--- config.mk ---
export PLATFORM = asap7
export DESIGN_NAME = lenet_fifo_reader
export DESIGN_NICKNAME = d
export VERILOG_FILES = /design/src/rtl/lenet_fifo_reader.sv
export SDC_FILE = /design/constraint.sdc
export NUM_CORES = 1
export LEC_CHECK = 0
export ABC_AREA = 1
export BUFFER_PORTS_ARGS = -buffer_cell BUFx4_ASAP7_75t_R
export CAP_MARGIN = 25
export CELL_PAD_IN_SITES_DETAIL_PLACEMENT = 0
export CELL_PAD_IN_SITES_GLOBAL_PLACEMENT = 1
export CORE_AREA = 1 1 18.2 15
export CORNER = BC
export CTS_CLUSTER_SIZE = 25
export DETAILED_ROUTE_END_ITERATION = 6
export DIE_AREA = 0 0 19.2 16
export PLACE_DENSITY_LB_ADDON = 0.1
export SYNTH_ARGS = -nofsm -noshare
export SYNTH_HDL_FRONTEND = slang
export SYNTH_SLANG_ARGS = --single-unit
--- constraint.sdc ---
# times in ps, capacitances in fF
create_clock -name clock -period 590 [get_ports clock]
set_clock_uncertainty 10 [all_clocks]
set_input_delay 29.5 -clock clock [delete_from_list [all_inputs] [get_ports clock]]
set_output_delay 29.5 -clock clock [all_outputs]
set_load 5 [all_outputs]
--- src/rtl/lenet_fifo_reader.sv ---
// Circular buffer between the LeNet conv engine and its consumer: strobed writes in,
// first-word fall-through valid/ready stream out, with frame-end marking and sticky error.
module lenet_fifo_reader #(
    parameter int IMAGE_PIXEL_WIDTH  = 8,
    parameter int KERNEL_PIXEL_WIDTH = 8,
    parameter int FIFO_DEPTH         = 9,
    localparam int DW = IMAGE_PIXEL_WIDTH + KERNEL_PIXEL_WIDTH,
    localparam int PW = (FIFO_DEPTH > 1) ? $clog2(FIFO_DEPTH) : 1,
    localparam int CW = $clog2(FIFO_DEPTH + 1)
) (
    input  logic          clock,
    input  logic          rst_n,
    input  logic          fifo_in,
    input  logic [DW-1:0] data_out,
    input  logic          done,
    input  logic          rd_ready,
    output logic          rd_valid,
    output logic [DW-1:0] rd_data,
    output logic          rd_last,
    output logic          fifo_full,
    output logic          fifo_empty,
    output logic [CW-1:0] count,
    output logic          frame_done,
    output logic          err
);

    localparam logic [PW-1:0] LAST_PTR  = PW'(FIFO_DEPTH - 1);
    localparam logic [CW-1:0] FULL_CNT  = CW'(FIFO_DEPTH);

    logic [DW-1:0] r_mem [FIFO_DEPTH];
    logic [PW-1:0] r_wptr;
    logic [PW-1:0] r_rptr;
    logic [CW-1:0] r_count;
    logic          r_last_pend;
    logic [PW-1:0] r_last_idx;
    logic          r_wr_since_last;
    logic          r_err;
    logic          r_frame_done;

    logic          w_wr_acc;
    logic          w_rd_fire;
    logic [PW-1:0] w_wptr_nxt;
    logic [PW-1:0] w_rptr_nxt;
    logic [PW-1:0] w_prev_idx;
    logic [PW-1:0] w_done_idx;
    logic          w_empty_done;

    assign fifo_full  = (r_count == FULL_CNT);
    assign fifo_empty = (r_count == '0);
    assign count      = r_count;
    assign err        = r_err;
    assign frame_done = r_frame_done;

    assign rd_valid = !fifo_empty;
    assign rd_data  = rd_valid ? r_mem[r_rptr] : '0;
    assign rd_last  = rd_valid && r_last_pend && (r_rptr == r_last_idx);

    // Full decision uses the registered count; a same-cycle read never frees the slot.
    assign w_wr_acc  = fifo_in && !fifo_full;
    assign w_rd_fire = rd_valid && rd_ready;

    assign w_wptr_nxt = (r_wptr == LAST_PTR) ? '0 : r_wptr + PW'(1);
    assign w_rptr_nxt = (r_rptr == LAST_PTR) ? '0 : r_rptr + PW'(1);
    assign w_prev_idx = (r_wptr == '0) ? LAST_PTR : r_wptr - PW'(1);
    assign w_done_idx = w_wr_acc ? r_wptr : w_prev_idx;

    assign w_empty_done = done && !r_last_pend && !r_wr_since_last && !w_wr_acc;

    always_ff @(posedge clock) begin
        if (w_wr_acc) begin
            r_mem[r_wptr] <= data_out;
        end
    end

    always_ff @(posedge clock or negedge rst_n) begin
        if (!rst_n) begin
            r_wptr          <= '0;
            r_rptr          <= '0;
            r_count         <= '0;
            r_last_pend     <= 1'b0;
            r_last_idx      <= '0;
            r_wr_since_last <= 1'b0;
            r_err           <= 1'b0;
            r_frame_done    <= 1'b0;
        end else begin
            if (w_wr_acc) begin
                r_wptr <= w_wptr_nxt;
            end
            if (w_rd_fire) begin
                r_rptr <= w_rptr_nxt;
            end

            case ({w_wr_acc, w_rd_fire})
                2'b10:   r_count <= r_count + CW'(1);
                2'b01:   r_count <= r_count - CW'(1);
                default: r_count <= r_count;
            endcase

            if (fifo_in && fifo_full) begin
                r_err <= 1'b1;
            end

            // A done that arrives while a last is still pending is dropped as a protocol error.
            if (done) begin
                r_wr_since_last <= 1'b0;
                if (r_last_pend) begin
                    r_err <= 1'b1;
                end else if (r_wr_since_last || w_wr_acc) begin
                    r_last_pend <= 1'b1;
                    r_last_idx  <= w_done_idx;
                end
            end else if (w_wr_acc) begin
                r_wr_since_last <= 1'b1;
            end

            if (w_rd_fire && rd_last) begin
                r_last_pend <= 1'b0;
            end

            r_frame_done <= (w_rd_fire && rd_last) || w_empty_done;
        end
    end

endmodule

* After elaboration in Yosys (flattened, before gate mapping) *
Memories as Yosys holds them, arrays and structs flattened.
Cells that the tools add are included.

operators by class
  mux-type cells = 17
  $add $sub $neg = 5
  reductions and logical operators = 22
  bitwise logic cells = 1
  equality and inequality tests = 6

operators by type and width
  operator               count
  $mux W16               1
  $mux W4                4
  $add A4 B1 Y4 const B  3
  $eq A4 B4 Y1 const B   3
  $mux W1                11
  $logic_and A1 B1 Y1    9
  $logic_not A4 Y1       2
  $pmux W4 S2            1
  $sub A4 B1 Y4 const B  2
  $reduce_bool A2 Y1     3
  $logic_not A1 Y1       5
  $eq A4 B4 Y1           1
  $reduce_and A3 Y1      1
  $eq A2 B1 Y1 const B   1
  $eq A2 B2 Y1 const B   1
  $logic_or A1 B1 Y1     2
  $not A1 Y1             1

storage, ports and cells
  memories kept = 1
  logic and storage cells = 60
  output and inout port bits = 26
  bits in writable memories = 144
  flip-flop bits (word level) = 20

memories
  memory  words  width  read ports  clocked after memory_dff  wr ports  line  text
  r_mem   9      16     1           0                         1         30    logic [DW-1:0] r_mem [FIFO_DEPTH];

* Longest topological paths before layout *
Gate-level depths: netlist of the first run.

  depth in word-level cells = 8
  mapped depth = 9

* Least setup slack after synthesis of the first run *
OpenSTA, ideal clock, no wires.

  path type = register -> register
  start = reg r_count[2] (netlist: count[2])
  end = reg r_count[2] (netlist: count[2])
  period minus slack after synthesis = 245.9 ps
  required time = 564.9 ps
  data arrival time = 220.9 ps
  buffers on the path = 0
  library setup time = 15.1 ps
  cell stages (with the launch flop) = 9
  setup slack = 344.1 ps
  path through = DFFASRHQNx1 AND2x2 AOI21x1 NOR2x1 FAx1 XOR2x2 AND3x1 NOR2x1 NAND2x1

on the way
  cells in the longest elaborated chain, start to end = 5
  elaborated cells on any way between the ends = 12

ends and longest elaborated chain
  element                                                   line    text
  start: declaration                                        33      logic [CW-1:0] r_count;
  start signal: assignment                                  94      2'b10: r_count <= r_count + CW'(1);
  start signal: assignment                                  95      2'b01: r_count <= r_count - CW'(1);
  start signal: assignment                                  96      default: r_count <= r_count;
  $eq A4 B4 Y1 / $logic_not A4 Y1 (equally long branches)   48, 49
  $logic_not A1 Y1 (on tied branches)                       59, 54
  $logic_and A1 B1 Y1 (on tied branches)                    59, 60
  $eq A2 B1 Y1 / $eq A2 B2 Y1 (equally long branches)       93      case ({w_wr_acc, w_rd_fire})
  $pmux W4 S2 / $reduce_bool A2 Y1 (equally long branches)  --

Several ways; a longest one is shown, not always the timed one.
A chain may end at the register's enable or synchronous reset.

* Worst setup path after layout of the first run *
  start = reg r_rptr[1]
  end = out rd_data[12]

on the way
  cells in the longest elaborated chain, start to end = 2

ends and longest elaborated chain
  element                   line  text
  start: declaration        32    logic [PW-1:0] r_rptr;
  start signal: assignment  90    r_rptr <= w_rptr_nxt;
  $mem_v2 Z9 W16            --
  $mux W16                  55    assign rd_data = rd_valid ? r_mem[r_rptr] : '0;
  end: declaration          18    output logic [DW-1:0] rd_data,

Every way passes these cells.

==> impl_results.rst, run 1 <==
.. list-table::
   :header-rows: 1

   * - Metric
     - Value
   * - Status
     - complete, no violations
   * - Cell area after synthesis
     - 126 sq um
   * - Number of distinct library cell variants in the gate-level netlist after synthesis
     - 28
   * - Drt first-iter violations
     - between 150 and 200
   * - Root buffer cell
     - BUFx4
   * - Setup Crit Path Kind
     - reg2out
   * - Placed instance area
     - around 130 sq um
   * - H-tree Lvls
     - 4
   * - Top Ports
     - 47
   * - Clock sinks
     - 164
   * - Fin util
     - between 50% and 60%
   * - Die Span X
     - between 15 and 20 microns
   * - Max Fclk
     - ~2400 MHz
   * - Largest net degree at the start of global routing
     - 69
   * - Clock insertion delay at the later pin of the skew report
     - ~64 ps
   * - Leakage Power
     - ~72 nW
   * - Number of routed nets with antenna violations
     - 0
   * - Clock Tree Buf Depth
     - 2
   * - Die Span Y
     - ~16 microns
   * - Share of flip-flops with an asynchronous set or reset
     - 12.2%
   * - DR DRC count
     - 0
   * - Ratio of cells with drive above 1 in the final layout
     - between 15 and 20%
   * - Biggest fanout along the worst timing path
     - 24
   * - Post-layout minimum cycle time
     - approximately 420 ps
   * - Post-layout instance area
     - about 140 sq um
   * - Number of hold-slack violations in the final timing report
     - 0
   * - Internal power
     - approximately 1.7 mW
   * - All-Layer GR Usage
     - 11.4%
   * - Post_cts resized
     - 0
   * - Congestion Overflow GR
     - 0
   * - Average vias per placed instance
     - ~7.7
   * - Maximum vdd drop
     - slightly below 5 mV
   * - Area share of the largest cell type after synthesis
     - 33.4%
   * - Fraction of power spent switching nets
     - between 40% and 50%
   * - Power per cell area
     - between 20,000 and 25,000 nW/um^2
   * - Area growth from synthesis to layout
     - 10.6%
   * - Share of power burned in the clock network
     - between 10% and 20%
   * - Net switching power
     - 1.30 mW
   * - Total clock buffers created by CTS
     - 17
   * - MaxCap Viol Count
     - 0
   * - Pins Over Slew Limit
     - 0
   * - Critical Path RT
     - 551 ps
   * - Wire per inst
     - ~2.5 microns
   * - Path type of the worst min-delay path
     - in2reg
   * - Unrepaired setup endpoints after global routing
     - no
   * - Vias in the first global route
     - ~8,000
   * - Synth area leader
     - DFFHQNx1
   * - Post-layout power
     - slightly below 3 mW
   * - Leading post-synthesis cells by cell area
     - DFFHQNx1, OAI21x1, NOR2x1
   * - Share of the clock period used by the worst path after layout
     - between 70% and 80%
   * - Starting density of the core
     - 53.2%
   * - Sequential area share after synthesis
     - 39.4%
   * - Pin slew with the least headroom to its limit
     - roughly 220 ps
   * - Total number of nets in the final design
     - ~1,100
   * - Synth Register Bits
     - about 160
   * - Clk slew on worst S/H paths
     - between 10 and 15 ps
   * - Critical path startpoint category
     - flop
   * - Syn_area_per_cell
     - around 0.13 sq um
   * - Clock tree from TritonCTS
     - built
   * - Site Rows
     - roughly 50
   * - Final Routed Wirelength
     - approximately 2800 microns
   * - Cells after Synth
     - about 940
   * - Via count of the routed design
     - 8,813
   * - Fin worst setup slack
     - approximately 170 ps
   * - Number of endpoints failing setup at the final stage
     - 0
   * - Kind of end point of the critical path
     - output port
   * - Worst relative slew slack
     - ~31%
   * - Full die area
     - 307 sq um
   * - YS warnings
     - 1
   * - Total negative slack
     - 0 ps
   * - Primary flip-flop cell chosen by synthesis mapping
     - DFFHQNx1
   * - Sequential share of power
     - 33.3%
   * - Signal arrival time at the worst endpoint
     - about 380 ps
   * - Comb power frac
     - between 50% and 60%
   * - Ant. Diodes
     - 0
   * - Global-route wire length before repair
     - 4370 microns
   * - Dpl ws
     - about 240 ps
   * - Area of the core
     - 236 sq um
   * - Half-perimeter wire length of the detailed placement result
     - between 1500 and 2000 microns
   * - Count of input and output buffers
     - 46
   * - Last weighted congestion value of the routability-driven placer
     - about 0.6
   * - First-pass DRT Iterations
     - 4
-- sequential cells by signal, summed over array words and instances, names as in the netlist --
signal / count
r_wr_since_last: 1
count: 4
r_wptr: 4
r_last_idx: 4
r_last_pend: 1
frame_done: 1
err: 1
r_rptr: 4
r_mem: 144
-- repair_timing --
| action | 4_1_cts | 5_1_grt |
|---|---|---|
| hold endpoints to repair | 82 | 2 |
| hold buffers | 61 | 1 |
| setup buffers | 0 | 0 |
-- placed cells by master, fill, tap and decap left out, types with 4 or more instances in the layout --
master       Yosys  routed
AND2x2           5       5
DFFASRHQNx1     20      20
TIEHIx1          1      20
AOI21x1         53      53
OAI21x1        192     192
NOR2x1         192     192
BUFx2           29      62
NAND3x1          4       4
AO21x1         164     164
DFFHQNx1       144     144
INVx3            1       5
NAND2x1         22      22
OA21x2           4       4
BUFx3            2      11
XOR2x2          11      11
BUFx4            2      47
INVx1           41      41
NAND2x2          9       9
BUFx10           0      16
-- worst paths after layout --
path | startpoint | to | slack, ps | cells after the start
max | r_rptr[1]$_DFFE_PN0P_ | rd_data[12] | 170 | 8
min | done | r_last_pend$_DFFE_PN0P_ | 4 | 5
max reg2reg | count[0]$_DFFE_PN0P_ | r_mem[6][2]$_DFFE_PP_ | 221 | 6
min reg2reg | r_mem[5][5]$_DFFE_PP_ | r_mem[5][5]$_DFFE_PP_ | 34 | 2
max in group asynchronous | rst_n | r_last_idx[1]$_DFFE_PN0P_ | 530 | 5
min in group asynchronous | rst_n | r_rptr[2]$_DFFE_PN0P_ | 13 | 5
-- metal layers --
metal  routed length, microns  GRT usage, %
M2                       1200          30.4
M5                         32          1.60
M6                          0             0
M7                          0             0
M3                       1210          19.0
M4                        391          5.13
-- cells by family (layout without fill, tap and decap cells) --
family	after synthesis	after routing	share of synthesized area, %
xor+xnor	11	11	1.40
flops	164	164	39.4
buf+inv	107	195	6.99
other cells	1	20	0.0348
simple gates	238	238	17.4
fa+ha+maj	1	1	0.162
compound gates	414	414	34.6
-- worst max-delay path, cell delays in order, from the launching register on --
cell,delay (ps)
DFFASRHQNx1,64
BUFx3,42
INVx1,58
BUFx3,52
OAI21x1,19
AOI21x1,12
NOR2x1,16
AOI21x1,11
BUFx4,24
-- cell type report --
cell class	instances	area, sq um
Tie cell	20	0.875
Inverter	43	1.92
Clock buffer	19	3.92
Clock inverter	13	2.19
Tap cell	102	2.97
Sequential cell	164	49.6
Multi-Input combinational cell	664	67.3
Timing Repair Buffer	120	10.3
Fill cell	1230	97.3
-- Yosys cell counts (all sizes together), types with 5 or more instances --
master and count:
AOI21 53, DFFASRHQN 20, XOR2 11, INV 43, NAND2 31, AO21 164
DFFHQN 144, OAI21 192, NOR2 195, BUF 64, AND2 5
-- power by group through the flow --
stage / combinational, mW / clock (mW) / sequential (mW)
detailed placement: 1.55 / 0 / 1.00
global route: 1.65 / 0.410 / 1.00
global placement: 1.54 / 0 / 1.00
floorplan: 1.36 / 0 / 0.981
CTS: 1.58 / 0.397 / 0.990
finish: 1.59 / 0.394 / 0.990
-- per-stage QoR --
stage / instances / hold slack, ps
after floorplan: 955 / 2.60
after global placement: 1051 / 26.5
after detailed placement: 1051 / 26.5
after CTS: 1144 / 1.92
after global routing: 1145 / 0.587
final: 1145 / 4.50
No activity file was read; power rests on OpenSTA's default activity.
==> inputs of run 2 (changes only) <==
--- a/config.mk
+++ b/config.mk
@@ -10,11 +10,11 @@
 export CAP_MARGIN = 25
 export CELL_PAD_IN_SITES_DETAIL_PLACEMENT = 0
 export CELL_PAD_IN_SITES_GLOBAL_PLACEMENT = 1
-export CORE_AREA = 1 1 18.2 15
+export CORE_AREA = 1 1 18.9 15.5
 export CORNER = BC
 export CTS_CLUSTER_SIZE = 25
 export DETAILED_ROUTE_END_ITERATION = 6
-export DIE_AREA = 0 0 19.2 16
+export DIE_AREA = 0 0 19.9 16.5
 export PLACE_DENSITY_LB_ADDON = 0.1
 export SYNTH_ARGS = -nofsm -noshare
 export SYNTH_HDL_FRONTEND = slang
==> constraint.sdc (replaced) <==
# times in ps, capacitances in fF
create_clock -name clock -period 398 [get_ports clock]
set_clock_uncertainty 10 [all_clocks]
set_input_delay 19.9 -clock clock [delete_from_list [all_inputs] [get_ports clock]]
set_output_delay 19.9 -clock clock [all_outputs]
set_load 5 [all_outputs]
==> run 2 against run 1 <==
Against the previous run: power up 50%; count of clock-buffer cells in the layout up 4; cell area up 1.1%; clock power up 62%; global-route usage down 0.43 points; sequential power up 48%; sequential share of layout area down 0.38 points; die area up 6.9%; final cell count up 1.6%; via count down 0.47%; combinational power up 48%; flip-flop and latch count unchanged.
==> impl_results.rst, run 2 (same netlist as run 1, synthesis figures left out) <==
.. list-table::
   :header-rows: 1

   * - Metric
     - Value
   * - Number of endpoints failing setup at the final stage
     - 0 (unchanged)
   * - Highest metal layer used by the detailed router
     - M5
   * - Maximum vdd drop
     - 6.76 mV (+37%)
   * - Total clock buffers created by CTS
     - 17 (unchanged)
   * - Detailed-routed wire length on M3
     - 1340 microns (+11%)
   * - Biggest fanout along the worst timing path
     - 41 (+71%)
   * - Signal arrival time at the worst endpoint
     - 325 ps (-56 ps)
   * - Post_cts resized
     - 0 (unchanged)
   * - Number of hold-slack violations in the final timing report
     - 0 (unchanged)
   * - Total negative slack
     - 0 ps (unchanged)
   * - Max Fclk
     - roughly 2800 MHz
   * - Pin slew with the least headroom to its limit
     - 196 ps (-24.4 ps)
   * - Die Span X
     - 19.9 microns (+3.6%)
   * - Global-route wire length before repair
     - 4400 microns (+0.85%)
   * - Die Span Y
     - 16.5 microns (+3.1%)
   * - Congestion Overflow GR
     - 0 (unchanged)
   * - Flip-flop count of the largest register after layout
     - 144 (unchanged)
   * - Instance count after placement with tap cells included
     - 1,061 (+0.95%)
   * - Number of buffers added for setup after CTS
     - 0 (unchanged)
   * - Final Routed Wirelength
     - 2850 microns (+0.28%)
   * - Startpoint of the worst-slack reg-to-reg timing path
     - count[0]$_DFFE_PN0P_
   * - Most flop-heavy register
     - r_mem
   * - Count of non-filler cells in the finished layout
     - 1,163 (+1.6%)
   * - Root buffer cell
     - BUFx4
   * - Critical path startpoint category
     - flop
   * - DR DRC count
     - 0 (unchanged)
   * - Reg2reg setup slack
     - 93 ps (-127 ps)
   * - Clock Tree Buf Depth
     - 2 (unchanged)
   * - Vias in the first global route
     - 8,163 (+1.9%)
   * - Site Rows
     - 53 (+3.9%)
   * - Start point of the critical path
     - r_rptr[0]$_DFFE_PN0P_
   * - Total number of nets in the final design
     - 1,066 (+1.3%)
   * - Clock insertion delay at the later pin of the skew report
     - 64 ps (about the same)
   * - Clock sinks
     - 164 (unchanged)
   * - Largest net degree at the start of global routing
     - 42 (-39%)
   * - Ant. Diodes
     - 0 (unchanged)
   * - First-pass DRT Iterations
     - 5 (+1)
   * - Full die area
     - 328 sq um (+6.9%)
   * - Commonest cells after routing, fill and taps aside
     - NOR2x1, OAI21x1, AO21x1, DFFHQNx1, BUFx2
   * - Share of the clock period used by the worst path after layout
     - between 80% and 90%
   * - Power per cell area
     - 31,800 nW/um^2 (+49%)
   * - Critical Path RT
     - 368 ps (-182 ps)
   * - H-tree Lvls
     - 4 (unchanged)
   * - Unrepaired setup endpoints after global routing
     - no
   * - Clk slew on worst S/H paths
     - 15 ps (about the same)
   * - Worst min-delay path startpoint
     - fifo_in
   * - All-Layer GR Usage
     - 10.9% (-0.43 points)
   * - Last weighted congestion value of the routability-driven placer
     - 0.561 (-6.6%)
   * - Status
     - complete, no violations
   * - Area of the core
     - 256 sq um (+8.2%)
   * - Leakage Power
     - 74.1 nW (+2.3%)
   * - Number of routed nets with antenna violations
     - 0 (unchanged)
   * - Starting density of the core
     - 49.2% (-4.0 points)
   * - Capture instance of the worst register-to-register path
     - r_mem[4][10]$_DFFE_PP_
   * - Capturing element of the worst setup path
     - rd_data[3]
   * - M4 routed wirelength
     - 259 microns (-34%)
   * - Post-layout power
     - 4.47 mW (+50%)
   * - Worst Reg-to-Reg Cells
     - 7 (+1)
   * - Kind of end point of the critical path
     - output port
   * - Ratio of cells with drive above 1 in the final layout
     - 18.9% (+1.1 points)
   * - Average vias per placed instance
     - 7.54 (-2.0%)
   * - Path type of the worst min-delay path
     - in2reg
   * - Fin util
     - 55.0% (-3.9 points)
   * - Post-layout minimum cycle time
     - roughly 350 ps
   * - MaxCap Viol Count
     - 0 (unchanged)
   * - Clock tree from TritonCTS
     - built
   * - Area growth from synthesis to layout
     - 11.8%
   * - Half-perimeter wire length of the detailed placement result
     - 1840 microns (-3.8%)
   * - Setup Crit Path Kind
     - reg2out
   * - Pins Over Slew Limit
     - 0 (unchanged)
   * - Via count of the routed design
     - 8,772 (-0.47%)
   * - Top Ports
     - 47 (unchanged)
   * - Drt first-iter violations
     - 123 (-25%)
   * - Post-cts hold buffer count
     - 67 (+9.8%)
   * - Worst relative slew slack
     - 38.9% (+7.6 points)
   * - Count of input and output buffers
     - 46 (unchanged)
   * - Wire per inst
     - 2.45 microns (-1.3%)
   * - Wire length on M2
     - 1200 microns (about the same)
run 2: cell count changes in the layout (fill, tap and decap cells not counted), moves of 2 or more:
cell    change
BUFx2       +8
BUFx24      +2
BUFx3       +5
INVx3       -3
INVx5       +4
INVx6       -2
run 2: worst min-delay path by stage:
stage                                  end  slack (ps)  depth (start not counted)
2_1_floorplan         count[0]$_DFFE_PN0P_          -7                          0
3_3_place_gp       r_last_pend$_DFFE_PN0P_          17                          1
3_5_place_dp                 err$_DFF_PN0_          17                          1
4_1_cts              r_mem[8][7]$_DFFE_PP_         0.1                          5
5_1_grt              r_mem[8][1]$_DFFE_PP_        0.04                          5
6_report       r_wr_since_last$_DFFE_PN0P_           1                          5
run 2: stage by stage:
| step | hold slack (ps) | setup WS, ps | area (sq um) |
|---|---|---|---|
| finish | 1.06 | 43.5 | 141 |
| floorplan | -7.00 | 152 | 127 |
| global route | 0.0397 | 31.0 | 141 |
| CTS | 0.127 | 48.5 | 140 |
| global placement | 17.4 | 107 | 129 |
| detailed placement | 17.4 | 102 | 129 |
run 2: layout make-up:
cell class | count | area (sq um)
Clock buffer | 23 | 5.02
Timing Repair Buffer | 134 | 11.5
Fill cell | 1324 | 115
Tie cell | 20 | 0.875
Multi-Input combinational cell | 664 | 67.3
Sequential cell | 164 | 49.6
Clock inverter | 9 | 1.33
Inverter | 43 | 1.92
Tap cell | 106 | 3.09
run 2: where the power goes:
group	switching [mW]	total, mW	internal, mW
Sequential	0.251	1.47	1.21
Combinational	1.40	2.36	0.960
Clock	0.268	0.640	0.372
Total	1.92	4.47	2.55
run 2: per-layer routing:
layer / track usage (%) / vias to the layer above
M2: 27.1 / 4958
M4: 2.70 / 44
M1: - / 3329
M6: 0 / 0
M7: 0 / -
M5: 1.78 / 0
M3: 21.6 / 441
run 2: worst max-delay path: stages (launching register included):
cell and delay, ps:
DFFASRHQNx1 54, INVx2 36, BUFx6f 36, NOR2x1 19, OAI21x1 14, AOI21x1 12, NOR2x1 15, AOI21x1 8
BUFx4 25
==> inputs of run 3 (changes only) <==
--- a/config.mk
+++ b/config.mk
@@ -10,11 +10,12 @@
 export CAP_MARGIN = 25
 export CELL_PAD_IN_SITES_DETAIL_PLACEMENT = 0
 export CELL_PAD_IN_SITES_GLOBAL_PLACEMENT = 1
-export CORE_AREA = 1 1 18.9 15.5
+export CORE_AREA = 1 1 15.3 19.1
 export CORNER = BC
 export CTS_CLUSTER_SIZE = 25
 export DETAILED_ROUTE_END_ITERATION = 6
-export DIE_AREA = 0 0 19.9 16.5
+export DIE_AREA = 0 0 16.3 20.1
+export HOLD_SLACK_MARGIN = 8.0
 export PLACE_DENSITY_LB_ADDON = 0.1
 export SYNTH_ARGS = -nofsm -noshare
 export SYNTH_HDL_FRONTEND = slang
==> run 3 against run 2 <==
Against the previous run: combinational power about the same; largest cell class unchanged; die area decreased by 0.22%; hold slack improved by 12 ps.
==> impl_results.rst, run 3 (same netlist as run 1, synthesis figures left out) <==
.. list-table::
   :header-rows: 1

   * - Metric
     - Value
   * - Status
     - complete, no violations
   * - Unrepaired setup endpoints after global routing
     - no
   * - Pins Over Slew Limit
     - 0 (unchanged)
   * - Register Area
     - 49.6 sq um (unchanged)
   * - Global-route wire length before repair
     - 4430 microns (+0.61%)
   * - Worst relative slew slack
     - 48.0% (+9.2 points)
   * - Ratio of cells with drive above 1 in the final layout
     - 20.1% (+1.1 points)
   * - Setup Crit Path Kind
     - reg2out
   * - Area growth from synthesis to layout
     - 13.6%
   * - Capture instance of the worst register-to-register path
     - r_mem[6][1]$_DFFE_PP_
   * - Power per cell area
     - 31,700 nW/um^2 (-0.20%)
   * - Wire per inst
     - 2.34 microns (-4.6%)
   * - Site Rows
     - 66 (+25%)
   * - Last weighted congestion value of the routability-driven placer
     - 0.558 (-0.55%)
   * - Top Ports
     - 47 (unchanged)
   * - Most flop-heavy register
     - r_mem
   * - Drt first-iter violations
     - 128 (+4.1%)
   * - Start point of the critical path
     - r_rptr[1]$_DFFE_PN0P_
   * - Share of the clock period used by the worst path after layout
     - 87.8% (-1.3 points)
   * - Path type of the worst min-delay path
     - in2reg
   * - Sequential share of power
     - 32.2% (-0.6 points)
   * - Total number of nets in the final design
     - 1,082 (+1.5%)
   * - Startpoint of the worst-slack reg-to-reg timing path
     - count[0]$_DFFE_PN0P_
   * - Number of endpoints failing setup at the final stage
     - 0 (unchanged)
   * - Clock tree from TritonCTS
     - built
   * - Global routing usage on M4
     - 1.75% (-0.95 points)
   * - Full die area
     - 328 sq um (-0.22%)
   * - Largest net degree at the start of global routing
     - 41 (-2.4%)
   * - Kind of end point of the critical path
     - output port
   * - Footprint of the multi-input gates
     - 67.3 sq um (unchanged)
   * - Maximum vdd drop
     - 6.76 mV (about the same)
   * - Reg2reg setup slack
     - 81 ps (-12 ps)
   * - Most utilized layer in the global route result
     - M3
   * - Number of routed nets with antenna violations
     - 0 (unchanged)
   * - Internal power
     - 2.62 mW (+3.0%)
   * - Total negative slack
     - 0 ps (unchanged)
   * - Hold Worst Slack
     - 13.1 ps (+12.0 ps)
   * - Clock sinks
     - 164 (unchanged)
   * - Area of the core
     - 254 sq um (-0.68%)
   * - Pin slew with the least headroom to its limit
     - 166 ps (-29.4 ps)
   * - Leakage Power
     - 75.7 nW (+2.1%)
   * - Critical Path RT
     - 368 ps (about the same)
   * - Clk slew on worst S/H paths
     - 14 ps (about the same)
   * - Vias in the first global route
     - 8,380 (+2.7%)
   * - MaxCap Viol Count
     - 0 (unchanged)
   * - Half-perimeter wire length of the detailed placement result
     - 1860 microns (+1.1%)
   * - First-pass DRT Iterations
     - 4 (-1)
   * - Clock insertion delay at the later pin of the skew report
     - 63 ps (about the same)
   * - Congestion Overflow GR
     - 0 (unchanged)
   * - Post-layout minimum cycle time
     - 349 ps (-5.22 ps)
   * - Critical path startpoint category
     - flop
   * - Capturing element of the worst setup path
     - rd_data[12]
   * - Layout filler cell count
     - 1,343 (+1.4%)
   * - Total clock buffers created by CTS
     - 17 (unchanged)
   * - Commonest cells after routing, fill and taps aside
     - NOR2x1, OAI21x1, AO21x1, DFFHQNx1, BUFx2
   * - M3 track utilization from global routing
     - 24.8% (+3.2 points)
   * - Share of power burned in the clock network
     - 15.5% (+1.2 points)
   * - DR DRC count
     - 0 (unchanged)
   * - Signal arrival time at the worst endpoint
     - 319 ps (-5 ps)
   * - Final Routed Wirelength
     - 2810 microns (-1.2%)
   * - Count of input and output buffers
     - 46 (unchanged)
   * - Root buffer cell
     - BUFx4
   * - Die Span X
     - 16.3 microns (-18%)
   * - Worst Reg-to-Reg Cells
     - 7 (unchanged)
   * - All-Layer GR Usage
     - 10.8% (-0.16 points)
   * - Die Span Y
     - 20.1 microns (+22%)
   * - Clock Tree Buf Depth
     - 2 (unchanged)
   * - Flip-flop count of the largest register after layout
     - 144 (unchanged)
   * - Max Fclk
     - 2860 MHz (+1.5%)
   * - Comb power frac
     - 52.3% (-0.5 points)
   * - Biggest fanout along the worst timing path
     - 14 (-66%)
   * - Fraction of power spent switching nets
     - 42.1% (-0.92 points)
   * - H-tree Lvls
     - 4 (unchanged)
   * - Ant. Diodes
     - 0 (unchanged)
   * - Average vias per placed instance
     - 7.20 (-4.6%)
   * - Grt M2 use
     - 22.8% (-4.3 points)
   * - Net switching power
     - 1.90 mW (-0.80%)
   * - Fin util
     - 56.2% (+1.3 points)
   * - Number of hold-slack violations in the final timing report
     - 0 (unchanged)
   * - Via count of the routed design
     - 8,665 (-1.2%)
   * - Starting density of the core
     - 49.5% (+0.34 points)
-- run 3: cell type report --
type                            instances  area share, %
Clock inverter                          4          0.296
Clock buffer                           27           4.35
Sequential cell                       164           34.7
Inverter                               43           1.35
Tie cell                               20          0.612
Timing Repair Buffer                  150           8.87
Multi-Input combinational cell        664           47.1
Tap cell                              132           2.69
-- run 3: worst min path at each step --
stage                                        to  slack (ps)  cells after the start   startpoint
final                     r_mem[8][4]$_DFFE_PP_          13                      6  data_out[4]
after global routing      r_mem[8][1]$_DFFE_PP_          10                      6  data_out[1]
after CTS                 r_mem[8][1]$_DFFE_PP_          11                      6  data_out[1]
after detailed placement   frame_done$_DFF_PN0_          20                      1        rst_n
after global placement     frame_done$_DFF_PN0_          19                      1        rst_n
after floorplan            count[0]$_DFFE_PN0P_          -7                      0        rst_n
-- run 3: routing by layer --
layer / wire [microns] / vias up / part of all wire [%]
M7: 0 / - / 0
M6: 0 / 0 / 0
M5: 51 / 0 / 1.8
M4: 165 / 56 / 5.9
M3: 1580 / 363 / 56
M2: 1010 / 4886 / 36
M1: - / 3360 / -
-- run 3: power by group through the flow --
stage	combinational, mW	sequential, mW	clock, mW
3_5_place_dp	2.32	1.48	0
2_1_floorplan	2.02	1.45	0
6_report	2.37	1.46	0.704
4_1_cts	2.37	1.46	0.710
3_3_place_gp	2.29	1.47	0
5_1_grt	2.47	1.48	0.727
-- run 3: metrics by stage --
step                      power (mW)  setup WS (ps)  cells  cell area [sq um]
after floorplan                 3.48            152    955                127
after global placement          3.77           95.9   1088                130
after detailed placement        3.80           92.9   1088                130
after CTS                       4.54           48.7   1204                143
after global routing            4.68           37.0   1204                143
final                           4.53           48.7   1204                143
-- run 3: worst max-delay path, cell delays in order, from the launching register on --
cell and delay [ps]:
DFFASRHQNx1 49, BUFx3 33, NAND2x1 70, NOR2x1 20, NOR2x1 13, AOI21x1 9
NOR2x1 16, AOI21x1 10, BUFx4 26
-- run 3: what timing repair did --
item                                   CTS  global route
hold buffers                            85             0
setup buffers                            0             0
endpoints found under the hold margin  182             0
gates resized for setup                  0             0
